<file path="config.mk">
export PLATFORM = ihp-sg13g2
export DESIGN_NAME = uart_tx_buffered
export DESIGN_NICKNAME = d
export VERILOG_FILES = /design/src/rtl/uart_tx_buffered.sv
export SDC_FILE = /design/constraint.sdc
export NUM_CORES = 1
export LEC_CHECK = 0
export BUFFER_PORTS_ARGS = -buffer_cell sg13g2_buf_2
export CAP_MARGIN = 20
export CORE_UTILIZATION = 25
export CTS_CLUSTER_SIZE = 5
export DETAILED_ROUTE_END_ITERATION = 8
export MAX_ROUTING_LAYER = Metal4
export PLACE_DENSITY = 0.39
export SLEW_MARGIN = 25
export SYNTH_ARGS = -nofsm -noshare
export SYNTH_HDL_FRONTEND = slang
export SYNTH_SLANG_ARGS = --single-unit
</file>
<file path="constraint.sdc">
create_clock -name clk -period 2.7 [get_ports clk]
set_input_delay 0.27 -clock clk [delete_from_list [all_inputs] [get_ports clk]]
set_output_delay 0.27 -clock clk [all_outputs]
set_load 0.03 [all_outputs]
</file>
<file path="src/rtl/uart_tx_buffered.sv">
`timescale 1ns/1ps
`default_nettype none
// ============================================================================
//  Module   : uart_tx_buffered
//  Purpose  : Buffered UART transmitter. Bytes from a parallel writer are
//             queued in an internal FIFO and serialised onto tx_port as
//             start / 5..8 data bits (LSB first) / [parity] / stop bit(s).
//             Every bit lasts 16 ticks of the shared 16x oversample strobe.
//  Revision : 1.0  initial release
// ----------------------------------------------------------------------------
//  Parameters
//    FIFO_DEPTH  FIFO entries (power of two, 2..256)
//    STOP_BITS   stop bits per frame (1 or 2)
//  Ports
//    clk         system clock, rising edge
//    rst_a       asynchronous reset, active-high
//    tick        1-cycle strobe at 16x baud
//    bits        data bits per frame (5..8; other values mean 8)
//    wr_en       write strobe
//    wr_data     byte to queue
//    parity_odd  odd-parity select, latched at frame start (parity build only)
//    tx_port     serial line, idles high
//    busy        a frame is on the line
//    tx_done     1-cycle pulse at the end of the last stop bit
//    full        FIFO holds FIFO_DEPTH entries
//    empty       FIFO holds no entries
//    level       FIFO occupancy
//    overflow    1-cycle pulse when a write is dropped
//  Build option
//    UART_TX_PARITY_EN  adds the parity_odd port and a parity bit per frame
// ============================================================================
module uart_tx_buffered #(
  parameter int FIFO_DEPTH = 16,
  parameter int STOP_BITS  = 1
) (
  input  logic                          clk,
  input  logic                          rst_a,
  input  logic                          tick,
  input  logic [3:0]                    bits,
  input  logic                          wr_en,
  input  logic [7:0]                    wr_data,
`ifdef UART_TX_PARITY_EN
  input  logic                          parity_odd,
`endif
  output logic                          tx_port,
  output logic                          busy,
  output logic                          tx_done,
  output logic                          full,
  output logic                          empty,
  output logic [$clog2(FIFO_DEPTH):0]   level,
  output logic                          overflow
);

  localparam int              c_AW       = $clog2(FIFO_DEPTH);
  localparam int              c_LW       = c_AW + 1;
  localparam logic [c_LW-1:0] c_DEPTH    = c_LW'(FIFO_DEPTH);
  // Any STOP_BITS value other than 2 behaves as a single stop bit.
  localparam logic            c_TWO_STOP = (STOP_BITS == 2);

  typedef enum logic [2:0] {
    S_IDLE   = 3'd0,
    S_START  = 3'd1,
    S_DATA   = 3'd2,
    S_PARITY = 3'd3,
    S_STOP   = 3'd4
  } state_t;

  // --------------------------------------------------------------------------
  // FIFO storage and bookkeeping
  // --------------------------------------------------------------------------
  logic [7:0]      mem_q [FIFO_DEPTH];
  logic [c_AW-1:0] wr_ptr_q;
  logic [c_AW-1:0] rd_ptr_q;
  logic [c_LW-1:0] level_q;
  logic [c_LW-1:0] level_d;
  logic            full_q;
  logic            empty_q;
  logic            overflow_q;

  logic            w_pop;
  logic            w_push;
  logic [7:0]      w_head;

  // A full FIFO still takes a write when the transmitter pops in the same
  // cycle: the slot being read is the one being overwritten, and the read
  // sees the old contents because both happen on the same edge.
  assign w_push = wr_en && (!full_q || w_pop);
  assign w_head = mem_q[rd_ptr_q];

  always_ff @(posedge clk) begin
    if (w_push) begin
      mem_q[wr_ptr_q] <= wr_data;
    end
  end

  always_comb begin
    level_d = level_q;
    if (w_push && !w_pop) begin
      level_d = level_q + c_LW'(1);
    end else if (!w_push && w_pop) begin
      level_d = level_q - c_LW'(1);
    end
  end

  always_ff @(posedge clk or posedge rst_a) begin
    if (rst_a) begin
      wr_ptr_q   <= '0;
      rd_ptr_q   <= '0;
      level_q    <= '0;
      full_q     <= 1'b0;
      empty_q    <= 1'b1;
      overflow_q <= 1'b0;
    end else begin
      if (w_push) begin
        wr_ptr_q <= wr_ptr_q + c_AW'(1);
      end
      if (w_pop) begin
        rd_ptr_q <= rd_ptr_q + c_AW'(1);
      end
      level_q    <= level_d;
      full_q     <= (level_d == c_DEPTH);
      empty_q    <= (level_d == '0);
      overflow_q <= wr_en && !w_push;
    end
  end

  // --------------------------------------------------------------------------
  // Frame serialiser
  // --------------------------------------------------------------------------
  state_t     state_q, state_d;
  logic [3:0] tcnt_q, tcnt_d;       // tick within the current bit
  logic [2:0] bitcnt_q, bitcnt_d;   // data bit index
  logic       stopcnt_q, stopcnt_d; // stop bit index
  logic [7:0] shift_q, shift_d;
  logic [3:0] nbits_q, nbits_d;     // data bits latched for this frame
  logic       tx_q, tx_d;
  logic       tx_done_q, tx_done_d;

  logic [3:0] w_nbits;
  logic [2:0] w_last_bit;
  logic       w_bit_end;

  assign w_nbits    = ((bits >= 4'd5) && (bits <= 4'd8)) ? bits : 4'd8;
  // nbits is 5..8, so the low three bits minus one give the last index (8 -> 7).
  assign w_last_bit = nbits_q[2:0] - 3'd1;
  assign w_bit_end  = tick && (tcnt_q == 4'hF);

`ifdef UART_TX_PARITY_EN
  logic       par_q, par_d;
  logic [7:0] w_mask;

  always_comb begin
    w_mask = 8'hFF;
    case (w_nbits)
      4'd5:    w_mask = 8'h1F;
      4'd6:    w_mask = 8'h3F;
      4'd7:    w_mask = 8'h7F;
      default: w_mask = 8'hFF;
    endcase
  end
`endif

  always_comb begin
    state_d   = state_q;
    tcnt_d    = tcnt_q;
    bitcnt_d  = bitcnt_q;
    stopcnt_d = stopcnt_q;
    shift_d   = shift_q;
    nbits_d   = nbits_q;
    tx_d      = tx_q;
    tx_done_d = 1'b0;
    w_pop     = 1'b0;
`ifdef UART_TX_PARITY_EN
    par_d     = par_q;
`endif

    if ((state_q != S_IDLE) && tick) begin
      tcnt_d = tcnt_q + 4'd1;   // wraps to 0 on the 16th tick of a bit
    end

    case (state_q)
      S_IDLE: begin
        tx_d = 1'b1;
        if (tick && !empty_q) begin
          w_pop     = 1'b1;
          shift_d   = w_head;
          nbits_d   = w_nbits;
          tx_d      = 1'b0;
          tcnt_d    = 4'd0;
          bitcnt_d  = 3'd0;
          stopcnt_d = 1'b0;
          state_d   = S_START;
`ifdef UART_TX_PARITY_EN
          par_d     = (^(w_head & w_mask)) ^ parity_odd;
`endif
        end
      end

      S_START: begin
        if (w_bit_end) begin
          tx_d    = shift_q[0];
          shift_d = {1'b0, shift_q[7:1]};
          state_d = S_DATA;
        end
      end

      S_DATA: begin
        if (w_bit_end) begin
          if (bitcnt_q == w_last_bit) begin
`ifdef UART_TX_PARITY_EN
            tx_d    = par_q;
            state_d = S_PARITY;
`else
            tx_d    = 1'b1;
            state_d = S_STOP;
`endif
          end else begin
            bitcnt_d = bitcnt_q + 3'd1;
            tx_d     = shift_q[0];
            shift_d  = {1'b0, shift_q[7:1]};
          end
        end
      end

      S_PARITY: begin
        if (w_bit_end) begin
          tx_d    = 1'b1;
          state_d = S_STOP;
        end
      end

      S_STOP: begin
        if (w_bit_end) begin
          if (stopcnt_q == c_TWO_STOP) begin
            tx_done_d = 1'b1;
            state_d   = S_IDLE;
          end else begin
            stopcnt_d = 1'b1;
          end
        end
      end

      default: begin
        tx_d    = 1'b1;
        state_d = S_IDLE;
      end
    endcase
  end

  always_ff @(posedge clk or posedge rst_a) begin
    if (rst_a) begin
      state_q   <= S_IDLE;
      tcnt_q    <= 4'd0;
      bitcnt_q  <= 3'd0;
      stopcnt_q <= 1'b0;
      shift_q   <= 8'd0;
      nbits_q   <= 4'd8;
      tx_q      <= 1'b1;
      tx_done_q <= 1'b0;
`ifdef UART_TX_PARITY_EN
      par_q     <= 1'b0;
`endif
    end else begin
      state_q   <= state_d;
      tcnt_q    <= tcnt_d;
      bitcnt_q  <= bitcnt_d;
      stopcnt_q <= stopcnt_d;
      shift_q   <= shift_d;
      nbits_q   <= nbits_d;
      tx_q      <= tx_d;
      tx_done_q <= tx_done_d;
`ifdef UART_TX_PARITY_EN
      par_q     <= par_d;
`endif
    end
  end

  assign tx_port  = tx_q;
  assign busy     = (state_q != S_IDLE);
  assign tx_done  = tx_done_q;
  assign full     = full_q;
  assign empty    = empty_q;
  assign level    = level_q;
  assign overflow = overflow_q;

endmodule

`default_nettype wire

</file>
<file path="ihp-sg13g2_excerpts/config.mk">
# From ihp-sg13g2/config.mk (excerpt)
# A value set with ?= is a default, which the design's own settings replace.
export DONT_USE_CELLS += \
sg13g2_lgcp_1 \
sg13g2_sighold \
sg13g2_slgcp_1 \
sg13g2_dfrbp_2
export IO_PLACER_V ?= Metal2
export IO_PLACER_H ?= Metal3
export CORE_MARGIN ?= 17.5
export PLACE_DENSITY ?= 0.65
export MIN_ROUTING_LAYER    ?= Metal2
export MAX_ROUTING_LAYER    ?= Metal5
</file>
<file path="ihp-sg13g2_excerpts/tech.lef">
# From ihp-sg13g2/lef/sg13g2_tech.lef (excerpt)
LAYER Metal2
  TYPE ROUTING ;
  DIRECTION VERTICAL ;
  PITCH 0.48 ;
  WIDTH 0.20 ;
END Metal2
LAYER Metal3
  TYPE ROUTING ;
  DIRECTION HORIZONTAL ;
  PITCH 0.42 ;
  WIDTH 0.20 ;
END Metal3
LAYER Metal4
  TYPE ROUTING ;
  DIRECTION VERTICAL ;
  PITCH 0.48 ;
  WIDTH 0.20 ;
END Metal4
LAYER Metal5
  TYPE ROUTING ;
  DIRECTION HORIZONTAL ;
  PITCH 0.42 ;
  WIDTH 0.20 ;
END Metal5
# From ihp-sg13g2/lef/sg13g2_stdcell.lef (excerpt)
SITE CoreSite
  CLASS CORE ;
  SIZE 0.48 BY 3.78 ;
END CoreSite
</file>
<file path="ihp-sg13g2_excerpts/setRC.tcl">
# From ihp-sg13g2/setRC.tcl (excerpt)
# kohm/um and pF/um, for estimates until the routed wires are extracted.
set_layer_rc -layer Metal2 -resistance 2.53519E-03 -capacitance 1.69121E-04
set_layer_rc -layer Metal3 -resistance 1.54329E-03 -capacitance 1.82832E-04
set_layer_rc -layer Metal4 -resistance 6.31424E-04 -capacitance 1.66454E-04
set_layer_rc -layer Metal5 -resistance 6.84051E-04 -capacitance 8.57431E-05
set_wire_rc -signal -resistance 2.07259E-03 -capacitance 1.73072E-04
set_wire_rc -clock -resistance 2.48603E-03 -capacitance 1.44812E-04
</file>
<file path="ihp-sg13g2_excerpts/cells.lib">
/* An excerpt, not the whole library; the values are those that the flow read. Cells: for some kinds
   of gate, the type with the most instances after synthesis (run 1). It also covers part of the
   worst setup path after synthesis (run 1). Delay tables are given for some arcs of that path, cut
   to the rows and columns near its slews and loads. The other tables are samples, cut to their
   first index points. Everything else is left out. */
/* ihp-sg13g2/lib/sg13g2_stdcell_typ_1p20V_25C.lib */
library (sg13g2_stdcell_typ_1p20V_25C) {
  delay_model : table_lookup;
  capacitive_load_unit (1,pf);
  leakage_power_unit : "1pW";
  time_unit : "1ns";
  voltage_unit : "1V";
  nom_temperature : 25;
  nom_voltage : 1.2;
  operating_conditions (sg13g2_stdcell_typ_1p20V_25C) {
    process : 1;
    temperature : 25;
    voltage : 1.2;
  }
  power_lut_template (POWER_7x7ds1) {
    variable_1 : input_transition_time;
    variable_2 : total_output_net_capacitance;
  }
  lu_table_template (TIMING_DELAY_7x7ds1) {
    variable_1 : input_net_transition;
    variable_2 : total_output_net_capacitance;
  }
  power_lut_template (passive_POWER_7x1ds1) {
    variable_1 : input_transition_time;
  }
  cell (sg13g2_buf_1) {
    area : 7.2576;
    cell_leakage_power : 110.317;
    pin (X) {
      direction : "output";
      function : "A";
    }
    pin (A) {
      direction : "input";
      capacitance : 0.00226339;
    }
  }
  cell (sg13g2_buf_4) {
    area : 14.5152;
    pin (X) {
      direction : "output";
      function : "A";
      timing () {
        related_pin : "A";
        timing_sense : positive_unate;
        timing_type : combinational;
        cell_fall (TIMING_DELAY_7x7ds1) {
          index_1 ("0.0186, 0.0966, 0.174");
          index_2 ("0.001, 0.0936");
          values ( \
            "0.0624446, 0.126646", \
            "0.0998451, 0.165055", \
            "0.124525, 0.191821" \
          );
        }
      }
    }
    pin (A) {
      direction : "input";
      capacitance : 0.00370215;
    }
  }
  cell (sg13g2_dfrbpq_1) {
    area : 48.9888;
    cell_leakage_power : 510.516;
    pin (Q) {
      direction : "output";
      function : "IQ";
      timing () {
        related_pin : "CLK";
        timing_sense : non_unate;
        timing_type : rising_edge;
        cell_fall (TIMING_DELAY_7x7ds1) {
          index_1 ("0.0186, 0.0966, 0.174");
          index_2 ("0.001, 0.0234");
          values ( \
            "0.154285, 0.209118", \
            "0.191894, 0.246853", \
            "0.217177, 0.272107" \
          );
        }
      }
    }
    pin (CLK) {
      direction : "input";
      capacitance : 0.00276968;
      internal_power () {
        rise_power (passive_POWER_7x1ds1) {
          index_1 ("0.0186, 0.0966, 0.174");
          values ( \
            "0.0110468, 0.0106605, 0.0106869" \
          );
        }
      }
    }
    pin (D) {
      direction : "input";
      capacitance : 0.00141962;
    }
    pin (RESET_B) {
      direction : "input";
      capacitance : 0.00508666;
    }
    ff (IQ,IQN) {
      clear : "RESET_B'";
      clocked_on : "CLK";
      next_state : "D";
    }
  }
  cell (sg13g2_mux2_1) {
    area : 18.144;
    cell_leakage_power : 246.339;
    pin (X) {
      direction : "output";
      function : "(!S*A0)+(S*A1)";
      internal_power () {
        related_pin : "S";
        rise_power (POWER_7x7ds1) {
          index_1 ("0.0186, 0.0966, 0.174");
          index_2 ("0.001, 0.0234");
          values ( \
            "0.00907677, 0.00945737", \
            "0.00898543, 0.00934673", \
            "0.00895423, 0.00924473" \
          );
        }
      }
    }
    pin (A0) {
      direction : "input";
      capacitance : 0.00278055;
    }
    pin (A1) {
      direction : "input";
      capacitance : 0.00288461;
    }
    pin (S) {
      direction : "input";
      capacitance : 0.00505031;
    }
  }
  cell (sg13g2_nand2b_1) {
    area : 9.072;
    cell_leakage_power : 128.618;
    pin (Y) {
      direction : "output";
      function : "!(!A_N*B)";
    }
    pin (A_N) {
      direction : "input";
      capacitance : 0.00224218;
    }
    pin (B) {
      direction : "input";
      capacitance : 0.00302537;
    }
  }
  cell (sg13g2_nand3_1) {
    area : 9.072;
    pin (Y) {
      direction : "output";
      function : "!(A*B*C)";
      timing () {
        related_pin : "C";
        timing_sense : negative_unate;
        timing_type : combinational;
        cell_fall (TIMING_DELAY_7x7ds1) {
          index_1 ("0.0186, 0.0966, 0.174");
          index_2 ("0.001, 0.0234");
          values ( \
            "0.0571511, 0.192513", \
            "0.0828929, 0.223763", \
            "0.099889, 0.250183" \
          );
        }
      }
    }
    pin (A) {
      direction : "input";
      capacitance : 0.00287977;
    }
    pin (B) {
      direction : "input";
      capacitance : 0.00300949;
    }
    pin (C) {
      direction : "input";
      capacitance : 0.00297917;
    }
  }
  cell (sg13g2_nor2_1) {
    area : 7.2576;
    pin (Y) {
      direction : "output";
      function : "!(A+B)";
      timing () {
        related_pin : "A";
        timing_sense : negative_unate;
        timing_type : combinational;
        cell_rise (TIMING_DELAY_7x7ds1) {
          index_1 ("0.0966, 0.174");
          index_2 ("0.001, 0.0234");
          values ( \
            "0.0656106, 0.20404", \
            "0.078468, 0.231196" \
          );
        }
      }
    }
    pin (A) {
      direction : "input";
      capacitance : 0.00304068;
    }
    pin (B) {
      direction : "input";
      capacitance : 0.00291906;
    }
  }
  cell (sg13g2_o21ai_1) {
    area : 9.072;
    cell_leakage_power : 126.64;
    pin (Y) {
      direction : "output";
      function : "!((A1+A2)*B1)";
    }
    pin (A1) {
      direction : "input";
      capacitance : 0.00337155;
    }
    pin (A2) {
      direction : "input";
      capacitance : 0.0033406;
    }
    pin (B1) {
      direction : "input";
      capacitance : 0.00320963;
    }
  }
  cell (sg13g2_or3_1) {
    area : 12.7008;
    pin (X) {
      direction : "output";
      function : "(A+B+C)";
      timing () {
        related_pin : "A";
        timing_sense : positive_unate;
        timing_type : combinational;
        cell_fall (TIMING_DELAY_7x7ds1) {
          index_1 ("0.0186, 0.0966");
          index_2 ("0.001, 0.0234");
          values ( \
            "0.132965, 0.207909", \
            "0.159973, 0.235072" \
          );
        }
      }
    }
    pin (A) {
      direction : "input";
      capacitance : 0.00259423;
    }
    pin (B) {
      direction : "input";
      capacitance : 0.00252763;
    }
    pin (C) {
      direction : "input";
      capacitance : 0.00240308;
    }
  }
}
</file>
# Use of the excerpt's cells after synthesis (run 1)
[synth_cells_by_type]
columns = ["cell", "n", "area_um2"]
rows = [
  ["dfrbpq_1", 167, 8181.1],
  ["mux2_1", 139, 2522.0],
  ["o21ai_1", 78, 707.6],
  ["nand2b_1", 67, 607.8],
  ["buf_1", 51, 370.1],
  ["nor2_1", 29, 210.5],
  ["nand3_1", 14, 127.0],
  ["buf_4", 9, 130.6],
  ["or3_1", 1, 12.7],
  ["other types (23)", 175, 1864.1],
  ["all cells", 730, 14733.6],
]

# Worst setup path after synthesis (run 1), arc by arc
# No wires, ideal clock.
[synth_path_start]
path_kind = "flip-flop to flip-flop"
launch_clock_arrival_ns = 0.0000
[synth_arcs]
columns = ["cell", "pins", "edge_in_out", "input_transition_ns", "load_cap_pF", "cell_delay_ns", "t_out_ns"]
rows = [
  ["dfrbpq_1", "CLK->Q", "rise->fall", 0.0000, 0.0084, 0.1635, 0.1635],
  ["buf_8", "A->X", "fall->fall", 0.0358, 0.0252, 0.0798, 0.2433],
  ["or3_1", "A->X", "fall->fall", 0.0256, 0.0036, 0.1439, 0.3872],
  ["buf_4", "A->X", "fall->fall", 0.0360, 0.0529, 0.1069, 0.4940],
  ["or2_1", "B->X", "fall->fall", 0.0544, 0.0036, 0.1081, 0.6021],
  ["buf_4", "A->X", "fall->fall", 0.0306, 0.0126, 0.0763, 0.6784],
  ["nand2_2", "B->Y", "fall->rise", 0.0253, 0.0212, 0.0563, 0.7347],
  ["nand3_1", "C->Y", "rise->fall", 0.0717, 0.0143, 0.1571, 0.8918],
  ["nor2_1", "A->Y", "fall->rise", 0.1492, 0.0039, 0.0932, 0.9851],
  ["buf_4", "A->X", "rise->rise", 0.0694, 0.0408, 0.1308, 1.1159],
  ["mux2_1", "S->X", "rise->fall", 0.0583, 0.0014, 0.1569, 1.2728],
]
[synth_path_end]
arrival_ns = 1.2728
t_required_ns = 2.5777
slack_ns = 1.3050

==> reports/results.tsv, run 1 <==
metric	value	unit
Max Fanout on Critical Path	8	
Mapped Cells	730	
nets@finish	944	
design area	17300	um^2
RSZ-0062 raised after global routing	false	
first-pass GRT wire length	43100	um
FILL cells	3795	
crit-path max cell delay	0.53	ns
via/cell ratio	5.75	
Tcrit/Tclk final	0.665	
Synth cell types	32	
sequential area share after synthesis	0.555	
synthesized flop and latch total	167	
CTS buffer count	49	
crit path max-delay cell type	nor2_1	
Internal	8.03	mW
WP buf/inv	0	
DP HPWL	21300	um
delay-heaviest family, CP	simple AND/OR/NAND/NOR gates	
cts repair resizes	0	
share of post-route cells with drive strength above 1	0.0825	
min-delay src	bits[0]	
# rows	63	
outcome	finished, violations left	
Worst R2R Path Depth	6	
power density over the cells	615	nW/um^2
most frequent cells in the layout	dfrbpq_1 (167), mux2_1 (139), tiehi (128)	
RR Startpoint	empty$_DFF_PP1_	
dominant synthesized flop cell	dfrbpq_1	
die span in y	278	um
pin count of the biggest net entering global routing	17	
Routed WL per cell	31.3	um
Post-DP Area	15700	um^2
Hold Crit Class	in -> reg	
Pleak	2620	nW
post-route antenna net violation count	0	
critical setup path kind	reg -> reg	
Area Overhead vs Synth	17.3	%
Comb pwr share	0.244	
Non-Filler Instances	933	
Critical Path RT	2.95	ns
clk sinks	167	
skew final	0.00656	ns
CTS Buffer Depth	3	
Worst-Margin Slew	0.654	ns
worst path cell trace	nand2_1, or2_1, nand2_2, nand3b_1, nor2_1, mux2_1	
1st-iter DRT viols	181	
Pwr Total	10.6	mW
switching share of power	0.245	
crit end category	register	
# DRC	0	
hold_buf cts	0	
Worst R2R End	mem_q[13][4]$_DFFE_PP_	
area of the multi-input gates	5840	um^2
Mapped Area	14700	um^2
Clock Power Share	0.246	
WP data arrival	2.04	ns
commonest non-fill, non-tap cell in the layout	dfrbpq_1	
Slew Limit Fails	0	
Fin. Hold Viols	0	
routed wl Metal3	13900	um
die width	278	um
CTS tree	done	
# diodes	0	
hold path cells	3	
Tapcell Cnt	0	
Max-Slew Margin vs Limit	0.739	
Skew-Pair Late Insertion Delay	0.37	ns
clock-pin slew on the worst setup and hold paths	0.03	ns
R2R Setup Slk	0.91	ns
synthesis warning total	1	
Initial Utilization	0.255	
syn avg cell area	20.2	um^2
Via Count	5368	
initial antenna violation count	0	
failing checks	fanout limit	
Hold Worst Slack	0.0786	ns
pins over their fanout limit	1	
# H-tree levels	5	
root cell of the clock tree	buf_8	
Routed Metal4 length	229	um
grt ovf	0	
I/O pin cnt	27	
Peak supply drop	7.95	mV
vias in the first global route	5807	
core box area	57700	um^2
WHS Endpoint	nbits_q[0]$_DFFE_PP0P_	
Max Cap Violations	0	
Tmin final	1.79	ns
RD Place Congestion	0.548	
sequential share of power	0.510	
Net Sw Power	2.60	mW
I/O Buffers	26	
final setup fails	0	
fmax	557	MHz
Post-CTS Setup Inserts	0	
GRT Overall Usage	0.0700	
Detailed Routing Iterations Pass 1	4	
setup_tns	0	ns
CP Launch Type	register	
Metal2 Wirelength	15000	um
register area	8180	um^2
die area	77200	um^2
final WL	29200	um
placed insts	877	
-- Yosys cell counts, drive strengths merged (5+ instances only) --
master  instances  area, um^2
dfrbpq        167        8180
xnor2           9         131
inv            12        65.3
mux2          139        2520
nor2b           9        81.6
a21oi          19         172
nand2b         67         608
nand4           5        54.4
nand2          28         207
o21ai          78         708
nor3           11         107
nand3          14         127
xor2            6        87.1
nor2           29         210
mux4            5         191
and2            9        81.6
a22oi          30         325
buf            74         642
-- power groups by stage --
| stage | Sequential, mW | Combinational, mW | Clock, mW |
|---|---|---|---|
| after floorplan | 5.27 | 2.06 | 0 |
| after global placement | 5.48 | 2.61 | 0 |
| after detailed placement | 5.47 | 2.62 | 0 |
| after CTS | 5.44 | 2.63 | 2.67 |
| after global routing | 5.54 | 2.90 | 2.77 |
| final | 5.43 | 2.59 | 2.61 |
-- kinds of logic (layout without fill, tap and decap cells) --
logic type,count (synthesis),count (layout),share of synthesized area
and+or+nand+nor,184,184,0.110
DFF,167,167,0.555
muxes,144,144,0.184
AOI/OAI and AO/OA,133,133,0.0872
buffers and inverters,86,162,0.0480
xor gates and xnor gates,15,15,0.0148
other,1,128,0.000493
-- layer usage --
layer | track usage | vias to the layer above | share of wire
Metal2 | 0.114 | 2395 | 0.52
Metal3 | 0.0898 | 26 | 0.48
Metal4 | 0.00117 | 0 | 0.0079
Metal1 | - | 2947 | -
Metal5 | - | - | 0
-- worst min-delay path: stages --
cell and delay (ns):
buf_2 0.06, nand3_1 0.04, o21ai_1 0.04
-- flip-flops by register name (all words and copies together) (netlist names), 3 cells and up --
| register | flops |
|---|---|
| nbits_q | 3 |
| bitcnt_q | 3 |
| mem_q | 128 |
| shift_q | 8 |
| tcnt_q | 4 |
| wr_ptr_q | 4 |
| level | 5 |
| state_q | 3 |
| rd_ptr_q | 4 |
-- stage by stage --
| stage | util | setup slack [ns] |
|---|---|---|
| floorplan | - | 1.31 |
| global placement | 0.273 | 0.756 |
| detailed placement | 0.273 | 0.747 |
| CTS | 0.299 | 0.896 |
| finish | 0.299 | 0.906 |
| global route | 0.299 | 0.728 |
-- worst max path at each step --
| stage | start | depth (start not counted) | to |
|---|---|---|---|
| after floorplan | state_q[2]$_DFFE_PP0P_ | 10 | mem_q[15][0]$_DFFE_PP_ |
| after global placement | tick | 7 | mem_q[3][4]$_DFFE_PP_ |
| after detailed placement | tick | 8 | mem_q[7][0]$_DFFE_PP_ |
| after CTS | empty$_DFF_PP1_ | 6 | mem_q[13][2]$_DFFE_PP_ |
| after global routing | empty$_DFF_PP1_ | 6 | mem_q[13][2]$_DFFE_PP_ |
| final | empty$_DFF_PP1_ | 6 | mem_q[13][4]$_DFFE_PP_ |
-- cell type report --
class	instances	area share
inverters	12	0.00378
flip-flops and latches	167	0.473
clock inverters	7	0.00220
clock buffers	49	0.0870
repair buffers	94	0.0422
multi-input cells	476	0.338
tie cells	128	0.0537
Note: power is estimated with default switching activity, not from simulation.
==> inputs of run 2 (changes only) <==
--- a/config.mk
+++ b/config.mk
@@ -5,13 +5,14 @@
 export SDC_FILE = /design/constraint.sdc
 export NUM_CORES = 1
 export LEC_CHECK = 0
+export ABC_AREA = 1
 export BUFFER_PORTS_ARGS = -buffer_cell sg13g2_buf_2
 export CAP_MARGIN = 20
 export CORE_UTILIZATION = 25
 export CTS_CLUSTER_SIZE = 5
 export DETAILED_ROUTE_END_ITERATION = 8
 export MAX_ROUTING_LAYER = Metal4
-export PLACE_DENSITY = 0.39
+export PLACE_DENSITY = 0.38
 export SLEW_MARGIN = 25
 export SYNTH_ARGS = -nofsm -noshare
 export SYNTH_HDL_FRONTEND = slang
==> constraint.sdc (replaced) <==
create_clock -name clk -period 1.7 [get_ports clk]
set_input_delay 0.17 -clock clk [delete_from_list [all_inputs] [get_ports clk]]
set_output_delay 0.17 -clock clk [all_outputs]
set_load 0.03 [all_outputs]
==> reports/results.tsv, run 2 <==
metric	value	unit	change
area share of the largest cell type after synthesis	0.549		was 0.555
syn avg cell area	16.1	um^2	was 20.2 um^2
min-delay src	wr_data[6]		was bits[0]
Worst-Margin Slew	0.316	ns	was 0.654 ns
post-synthesis simple-gate area fraction	0.249		was 0.110
Tcrit/Tclk final	0.871		was 0.665
skew final	0.00883	ns	was 0.00656 ns
most frequent cells in the layout	nand2_1 (191), dfrbpq_1 (167), o21ai_1 (146)		was dfrbpq_1 (167), mux2_1 (139), tiehi (128)
Worst R2R End	mem_q[4][1]$_DFFE_PP_		was mem_q[13][4]$_DFFE_PP_
xor-xnor portion of the synthesized cell area	0.0107		was 0.0148
nets@finish	1204		was 944
fmax	675	MHz	was 557 MHz
Pleak	2640	nW	was 2620 nW
die span in y	279	um	was 278 um
Mapped Cells	926		was 730
Initial Utilization	0.253		was 0.255
failing checks	fanout limit		unchanged
final WL	32600	um	was 29,200 um
GRT Metal2 Usage	0.127		was 0.114
vias in the first global route	6951		was 5,807
RSZ-0062 raised after global routing	false		unchanged
Worst R2R Path Depth	9		was 6
Net Sw Power	4.81	mW	was 2.60 mW
crit end category	register		unchanged
setup_tns	0	ns	unchanged
Internal	12.3	mW	was 8.03 mW
synthesis warning total	1		unchanged
clock-pin slew on the worst setup and hold paths	0.03	ns	about the same
WP data arrival	1.73	ns	was 2.04 ns
Routed WL per cell	27.3	um	was 31.3 um
RR Startpoint	state_q[1]$_DFFE_PP0P_		was empty$_DFF_PP1_
Slew Limit Fails	0		unchanged
root cell of the clock tree	buf_8		unchanged
critical setup path kind	reg -> reg		unchanged
post-synth top area cell	dfrbpq_1		unchanged
1st-iter DRT viols	221		was 181
hold path cells	3		unchanged
first-pass GRT wire length	49100	um	was 43,100 um
commonest non-fill, non-tap cell in the layout	nand2_1		was dfrbpq_1
Post-DP Area	16300	um^2	was 15,700 um^2
CTS tree	done		unchanged
Largest register FFs	128		unchanged
Max Fanout on Critical Path	7		was 8
design area	17900	um^2	was 17,300 um^2
Metal4 Use GR	0		was 0.00117
Max-Slew Margin vs Limit	0.874		was 0.739
GRT Overall Usage	0.0778		was 0.0700
DP HPWL	24800	um	was 21,300 um
Via Count	6595		was 5,368
initial antenna violation count	0		unchanged
Skew-Pair Late Insertion Delay	0.38	ns	was 0.37 ns
CTS buffer count	49		unchanged
# DRC	0		unchanged
Tapcell Cnt	0		unchanged
final setup fails	0		unchanged
die area	77900	um^2	was 77,200 um^2
R2R Setup Slk	0.22	ns	was 0.91 ns
# diodes	0		unchanged
CP Launch Point	state_q[1]$_DFFE_PP0P_		was empty$_DFF_PP1_
sequential share of power	0.495		was 0.510
die width	279	um	was 278 um
Final WS setup	0.218	ns	was 0.906 ns
grt ovf	0		unchanged
cts repair resizes	0		unchanged
# H-tree levels	5		unchanged
power density over the cells	956	nW/um^2	was 615 nW/um^2
compound-cell area share of the yosys netlist	0.127		was 0.0872
Biggest register	mem_q		unchanged
pin count of the biggest net entering global routing	17		unchanged
most common cell in the netlist	nand2_1		was dfrbpq_1
share of post-route cells with drive strength above 1	0.126		was 0.0825
combinational family with the most area after synthesis	simple AND/OR/NAND/NOR gates		was multiplexers
Mapped Area	14900	um^2	was 14,700 um^2
clk sinks	167		unchanged
post-route antenna net violation count	0		unchanged
core box area	59000	um^2	was 57,700 um^2
sequential area share after synthesis	0.549		was 0.555
Clock Power Share	0.242		was 0.246
CTS Buffer Depth	3		unchanged
DP Worst Slack	0.186	ns	was 0.747 ns
outcome	finished, violations left		unchanged
Max Cap Violations	0		unchanged
Area Overhead vs Synth	20.3	%	was 17.3%
Critical Path RT	1.94	ns	was 2.95 ns
synthesized flop and latch total	167		unchanged
# rows	64		was 63
Fin. Hold Viols	0		unchanged
Detailed Routing Iterations Pass 1	4		unchanged
Tmin final	1.48	ns	was 1.79 ns
pins over their fanout limit	1		unchanged
dominant synthesized flop cell	dfrbpq_1		unchanged
Synth cell types	30		was 32
I/O Buffers	26		unchanged
Metal3 Resource Use GR	0.100		was 0.0898
post-synthesis mux area share	0.00122		was 0.184
Synth top cells by count	nand2_1 (191), dfrbpq_1 (167), o21ai_1 (146)		was dfrbpq_1 (167), mux2_1 (139), o21ai_1 (78)
Top Usage Layer GRT	Metal2		unchanged
via/cell ratio	5.53		was 5.75
RD Place Congestion	0.540		was 0.548
Synth area leaders	dfrbpq_1 (55%), nand2_1 (9.3%), o21ai_1 (8.9%)		was dfrbpq_1 (56%), mux2_1 (17%), o21ai_1 (4.8%)
Comb pwr share	0.264		was 0.244
switching share of power	0.281		was 0.245
Peak supply drop	7.40	mV	was 7.95 mV
Hold Crit Class	in -> reg		unchanged
WHS Endpoint	mem_q[4][6]$_DFFE_PP_		was nbits_q[0]$_DFFE_PP0P_
I/O pin cnt	27		unchanged
CP Launch Type	register		unchanged
## run 2: cell count changes after synthesis, sizes merged, moves of 7 or more
cell	change
and2	-7
a21oi	+22
a22oi	-17
inv	+46
buf	-24
nand3	+74
o21ai	+68
mux2	-138
nand2b	-14
nand2	+207
## run 2: final cells by class
class	count	area, um^2
Clock buffer	49	1500
Sequential cell	167	8180
Multi-Input combinational cell	650	5780
Clock inverter	7	38.1
Timing Repair Buffer	134	1170
Tie cell	128	929
Fill cell	3990	41100
Inverter	58	323
## run 2: critical path, stage by stage, from the launching register on
cell,delay (ns)
dfrbpq_1,0.22
nor2_2,0.10
nand3_1,0.14
nand2_2,0.06
nand2_2,0.15
nor3_2,0.27
nand2_2,0.16
buf_1,0.16
nand2_1,0.06
o21ai_1,0.04
## run 2: power by group through the flow
stage / logic, mW / registers [mW] / clock network [mW]
after floorplan: 3.19 / 8.31 / 0
after global placement: 4.57 / 8.54 / 0
after detailed placement: 4.56 / 8.53 / 0
after CTS: 4.59 / 8.50 / 4.22
after global routing: 5.17 / 8.65 / 4.40
final: 4.52 / 8.47 / 4.14
## run 2: worst max path at each step
| stage | end | slack [ns] | depth (start not counted) |
|---|---|---|---|
| 6_report | mem_q[4][1]$_DFFE_PP_ | 0.22 | 9 |
| 3_3_place_gp | shift_q[0]$_DFFE_PP0P_ | 0.18 | 10 |
| 5_1_grt | mem_q[1][6]$_DFFE_PP_ | 0.05 | 9 |
| 4_1_cts | shift_q[0]$_DFFE_PP0P_ | 0.18 | 10 |
| 3_5_place_dp | mem_q[0][5]$_DFFE_PP_ | 0.19 | 11 |
| 2_1_floorplan | mem_q[7][0]$_DFFE_PP_ | 0.46 | 11 |
## run 2: cells by family after synthesis
group / count (synthesis)
muxes: 1
AOI/OAI and AO/OA: 204
and+or+nand+nor: 434
DFF: 167
buffers and inverters: 108
other: 1
xor gates and xnor gates: 11
## run 2: stage by stage
stage,total power [mW],hold slack (ns),std cells,util
6_report,17.1,0.0344,1193,0.304
4_1_cts,17.3,0.00562,1193,0.304
2_1_floorplan,11.5,0.265,1053,-
5_1_grt,18.2,0.0136,1193,0.304
3_3_place_gp,13.1,0.276,1129,0.275
3_5_place_dp,13.1,0.276,1129,0.275
## run 2: repair_timing
| action | 4_1_cts | 5_1_grt |
|---|---|---|
| setup buffers | 0 | 0 |
| endpoints found under the hold margin | 6 | 0 |
| hold buffers | 8 | 0 |
## run 2: routing by layer
metal	vias up	routed length [um]
Metal4	0	294
Metal1	3602	-
Metal2	2941	16500
Metal3	52	15800
Metal5	-	0
==> inputs of run 3 (changes only) <==
--- a/config.mk
+++ b/config.mk
@@ -8,12 +8,13 @@
 export ABC_AREA = 1
 export BUFFER_PORTS_ARGS = -buffer_cell sg13g2_buf_2
 export CAP_MARGIN = 20
+export CELL_PAD_IN_SITES_DETAIL_PLACEMENT = 0
+export CELL_PAD_IN_SITES_GLOBAL_PLACEMENT = 1
 export CORE_UTILIZATION = 25
 export CTS_CLUSTER_SIZE = 5
 export DETAILED_ROUTE_END_ITERATION = 8
 export MAX_ROUTING_LAYER = Metal4
-export PLACE_DENSITY = 0.38
-export SLEW_MARGIN = 25
+export PLACE_DENSITY = 0.45
 export SYNTH_ARGS = -nofsm -noshare
 export SYNTH_HDL_FRONTEND = slang
 export SYNTH_SLANG_ARGS = --single-unit
==> reports/results.tsv, run 3 (synthesis results as in run 2) <==
metric	value	unit	change
Biggest register	mem_q		unchanged
Skew-Pair Late Insertion Delay	0.38	ns	about the same
vias in the first global route	7009		was 6,951
FILL cells	4040		was 3,990
Hold Crit Class	in -> reg		unchanged
skew final	0.00847	ns	was 0.00883 ns
delay-heaviest family, CP	simple AND/OR/NAND/NOR gates		unchanged
failing checks	fanout limit		unchanged
crit-path max cell delay	0.24	ns	was 0.27 ns
die width	279	um	unchanged
Detailed Routing Iterations Pass 1	4		unchanged
final setup fails	0		unchanged
crit path max-delay cell type	nand3_1		was nor3_2
share of post-route cells with drive strength above 1	0.124		was 0.126
placed insts	1132		was 1,129
I/O Buffers	26		unchanged
I/O pin cnt	27		unchanged
outcome	finished, violations left		unchanged
CTS buffer count	49		unchanged
Tapcell Cnt	0		unchanged
DP HPWL	25000	um	was 24,800 um
Hold Worst Slack	0.0272	ns	was 0.0344 ns
Metal4 Use GR	0		unchanged
worst path cell trace	inv_2, nand2_2, nor2_2, nor3_1, nand3_1, nand2_1, nand2_1, nand2_1, nand2_1, nor2_1, nand2_1		was nor2_2, nand3_1, nand2_2, nand2_2, nor3_2, nand2_2, buf_1, nand2_1, o21ai_1
power density over the cells	959	nW/um^2	was 956 nW/um^2
clock-pin slew on the worst setup and hold paths	0.03	ns	about the same
register area	8180	um^2	about the same
crit end category	register		unchanged
area of the multi-input gates	5780	um^2	unchanged
CP Launch Point	state_q[2]$_DFFE_PP0P_		was state_q[1]$_DFFE_PP0P_
Max-Slew Margin vs Limit	0.851		was 0.874
die span in y	279	um	unchanged
# diodes	0		unchanged
Largest register FFs	128		unchanged
Max Fanout on Critical Path	6		was 7
Tcrit/Tclk final	0.868		was 0.871
1st-iter DRT viols	172		was 221
# rows	64		unchanged
Critical Path RT	1.94	ns	about the same
final WL	32900	um	was 32,600 um
fmax	677	MHz	was 675 MHz
Via Count	6552		was 6,595
Top Usage Layer GRT	Metal2		unchanged
initial antenna violation count	0		unchanged
Area Overhead vs Synth	20.0	%	was 20.3%
RD Place Congestion	0.537		was 0.540
Metal3 Resource Use GR	0.0993		was 0.100
WP data arrival	1.72	ns	was 1.73 ns
# DRC	0		unchanged
grt ovf	0		unchanged
switching share of power	0.281		about the same
post-route antenna net violation count	0		unchanged
CTS Buffer Depth	3		unchanged
clk sinks	167		unchanged
RSZ-0062 raised after global routing	false		unchanged
Pleak	2640	nW	about the same
pin count of the biggest net entering global routing	17		unchanged
sequential share of power	0.494		was 0.495
commonest non-fill, non-tap cell in the layout	nand2_1		unchanged
root cell of the clock tree	buf_8		unchanged
Peak supply drop	18.2	mV	was 7.40 mV
Tmin final	1.48	ns	about the same
Slew Limit Fails	0		unchanged
# H-tree levels	5		unchanged
Fin. Hold Viols	0		unchanged
Comb pwr share	0.263		was 0.264
Max Cap Violations	0		unchanged
die area	77900	um^2	unchanged
nets@finish	1204		unchanged
Final WS setup	0.224	ns	was 0.218 ns
Worst-Margin Slew	0.373	ns	was 0.316 ns
critical setup path kind	reg -> reg		unchanged
Internal	12.3	mW	about the same
CTS tree	done		unchanged
min-delay src	wr_data[6]		unchanged
first-pass GRT wire length	49500	um	was 49,100 um
Net Sw Power	4.81	mW	about the same
Post-CTS Setup Inserts	0		unchanged
GRT Metal2 Usage	0.131		was 0.127
Non-Filler Instances	1193		unchanged
setup_tns	0	ns	unchanged
design area	17900	um^2	about the same
CP Launch Type	register		unchanged
most frequent CP cell	nand2_1		was nand2_2
DP Worst Slack	0.127	ns	was 0.186 ns
core box area	59000	um^2	unchanged
pins over their fanout limit	1		unchanged
Post-DP Area	16200	um^2	was 16,300 um^2
Clock Power Share	0.244		was 0.242
GRT Overall Usage	0.0786		was 0.0778
RR Startpoint	state_q[2]$_DFFE_PP0P_		was state_q[1]$_DFFE_PP0P_
Initial Utilization	0.253		unchanged
Routed WL per cell	27.6	um	was 27.3 um
most frequent cells in the layout	nand2_1 (191), dfrbpq_1 (166), o21ai_1 (146)		was nand2_1 (191), dfrbpq_1 (167), o21ai_1 (146)
via/cell ratio	5.49		was 5.53
WP buf/inv	1		unchanged
==> run 3: through the flow <==
stage                     total power, mW   util
after floorplan                      11.5      -
after global placement               13.1  0.275
after detailed placement             13.1  0.275
after CTS                            17.4  0.303
after global routing                 18.3  0.303
final                                17.1  0.303
==> run 3: worst min-delay path, delay by kind of cell <==
| kind | cells | cell delay (ns) |
|---|---|---|
| buffers and inverters | 2 | 0.13 |
| AOI/OAI and AO/OA | 1 | 0.07 |
==> run 3: final cells by class <==
| type | instances | area share |
|---|---|---|
| Timing Repair Buffer | 134 | 0.0620 |
| Multi-Input combinational cell | 650 | 0.324 |
| Tie cell | 128 | 0.0520 |
| Sequential cell | 167 | 0.458 |
| Inverter | 58 | 0.0181 |
| Clock inverter | 7 | 0.00213 |
| Clock buffer | 49 | 0.0842 |
==> run 3: routing by layer <==
metal | part of all wire | wire [um]
Metal2 | 0.53 | 17300
Metal3 | 0.47 | 15400
Metal4 | 0.0054 | 178
Metal5 | 0 | 0
==> run 3: what timing repair did <==
action,in CTS,in global routing
endpoints found under the setup margin,0,2
hold buffers,5,0
resized for setup,0,1
endpoints found under the hold margin,4,0
==> run 3: worst paths after layout <==
kind | cells past startpoint | slack (ns) | to
max | 11 | 0.22 | empty$_DFF_PP1_
min | 3 | 0.03 | mem_q[5][6]$_DFFE_PP_
max reg2reg | 11 | 0.22 | empty$_DFF_PP1_
min reg2reg | 2 | 0.28 | mem_q[8][2]$_DFFE_PP_
max in group asynchronous | 4 | 1.13 | wr_ptr_q[0]$_DFFE_PP0P_
min in group asynchronous | 2 | 0.08 | tcnt_q[2]$_DFF_PP0_
==> run 3: power groups by stage <==
| stage | Sequential, mW | Clock (mW) | Combinational, mW |
|---|---|---|---|
| 2_1_floorplan | 8.31 | 0 | 3.19 |
| 3_3_place_gp | 8.54 | 0 | 4.60 |
| 3_5_place_dp | 8.52 | 0 | 4.60 |
| 4_1_cts | 8.49 | 4.27 | 4.62 |
| 5_1_grt | 8.63 | 4.44 | 5.18 |
| 6_report | 8.46 | 4.17 | 4.50 |
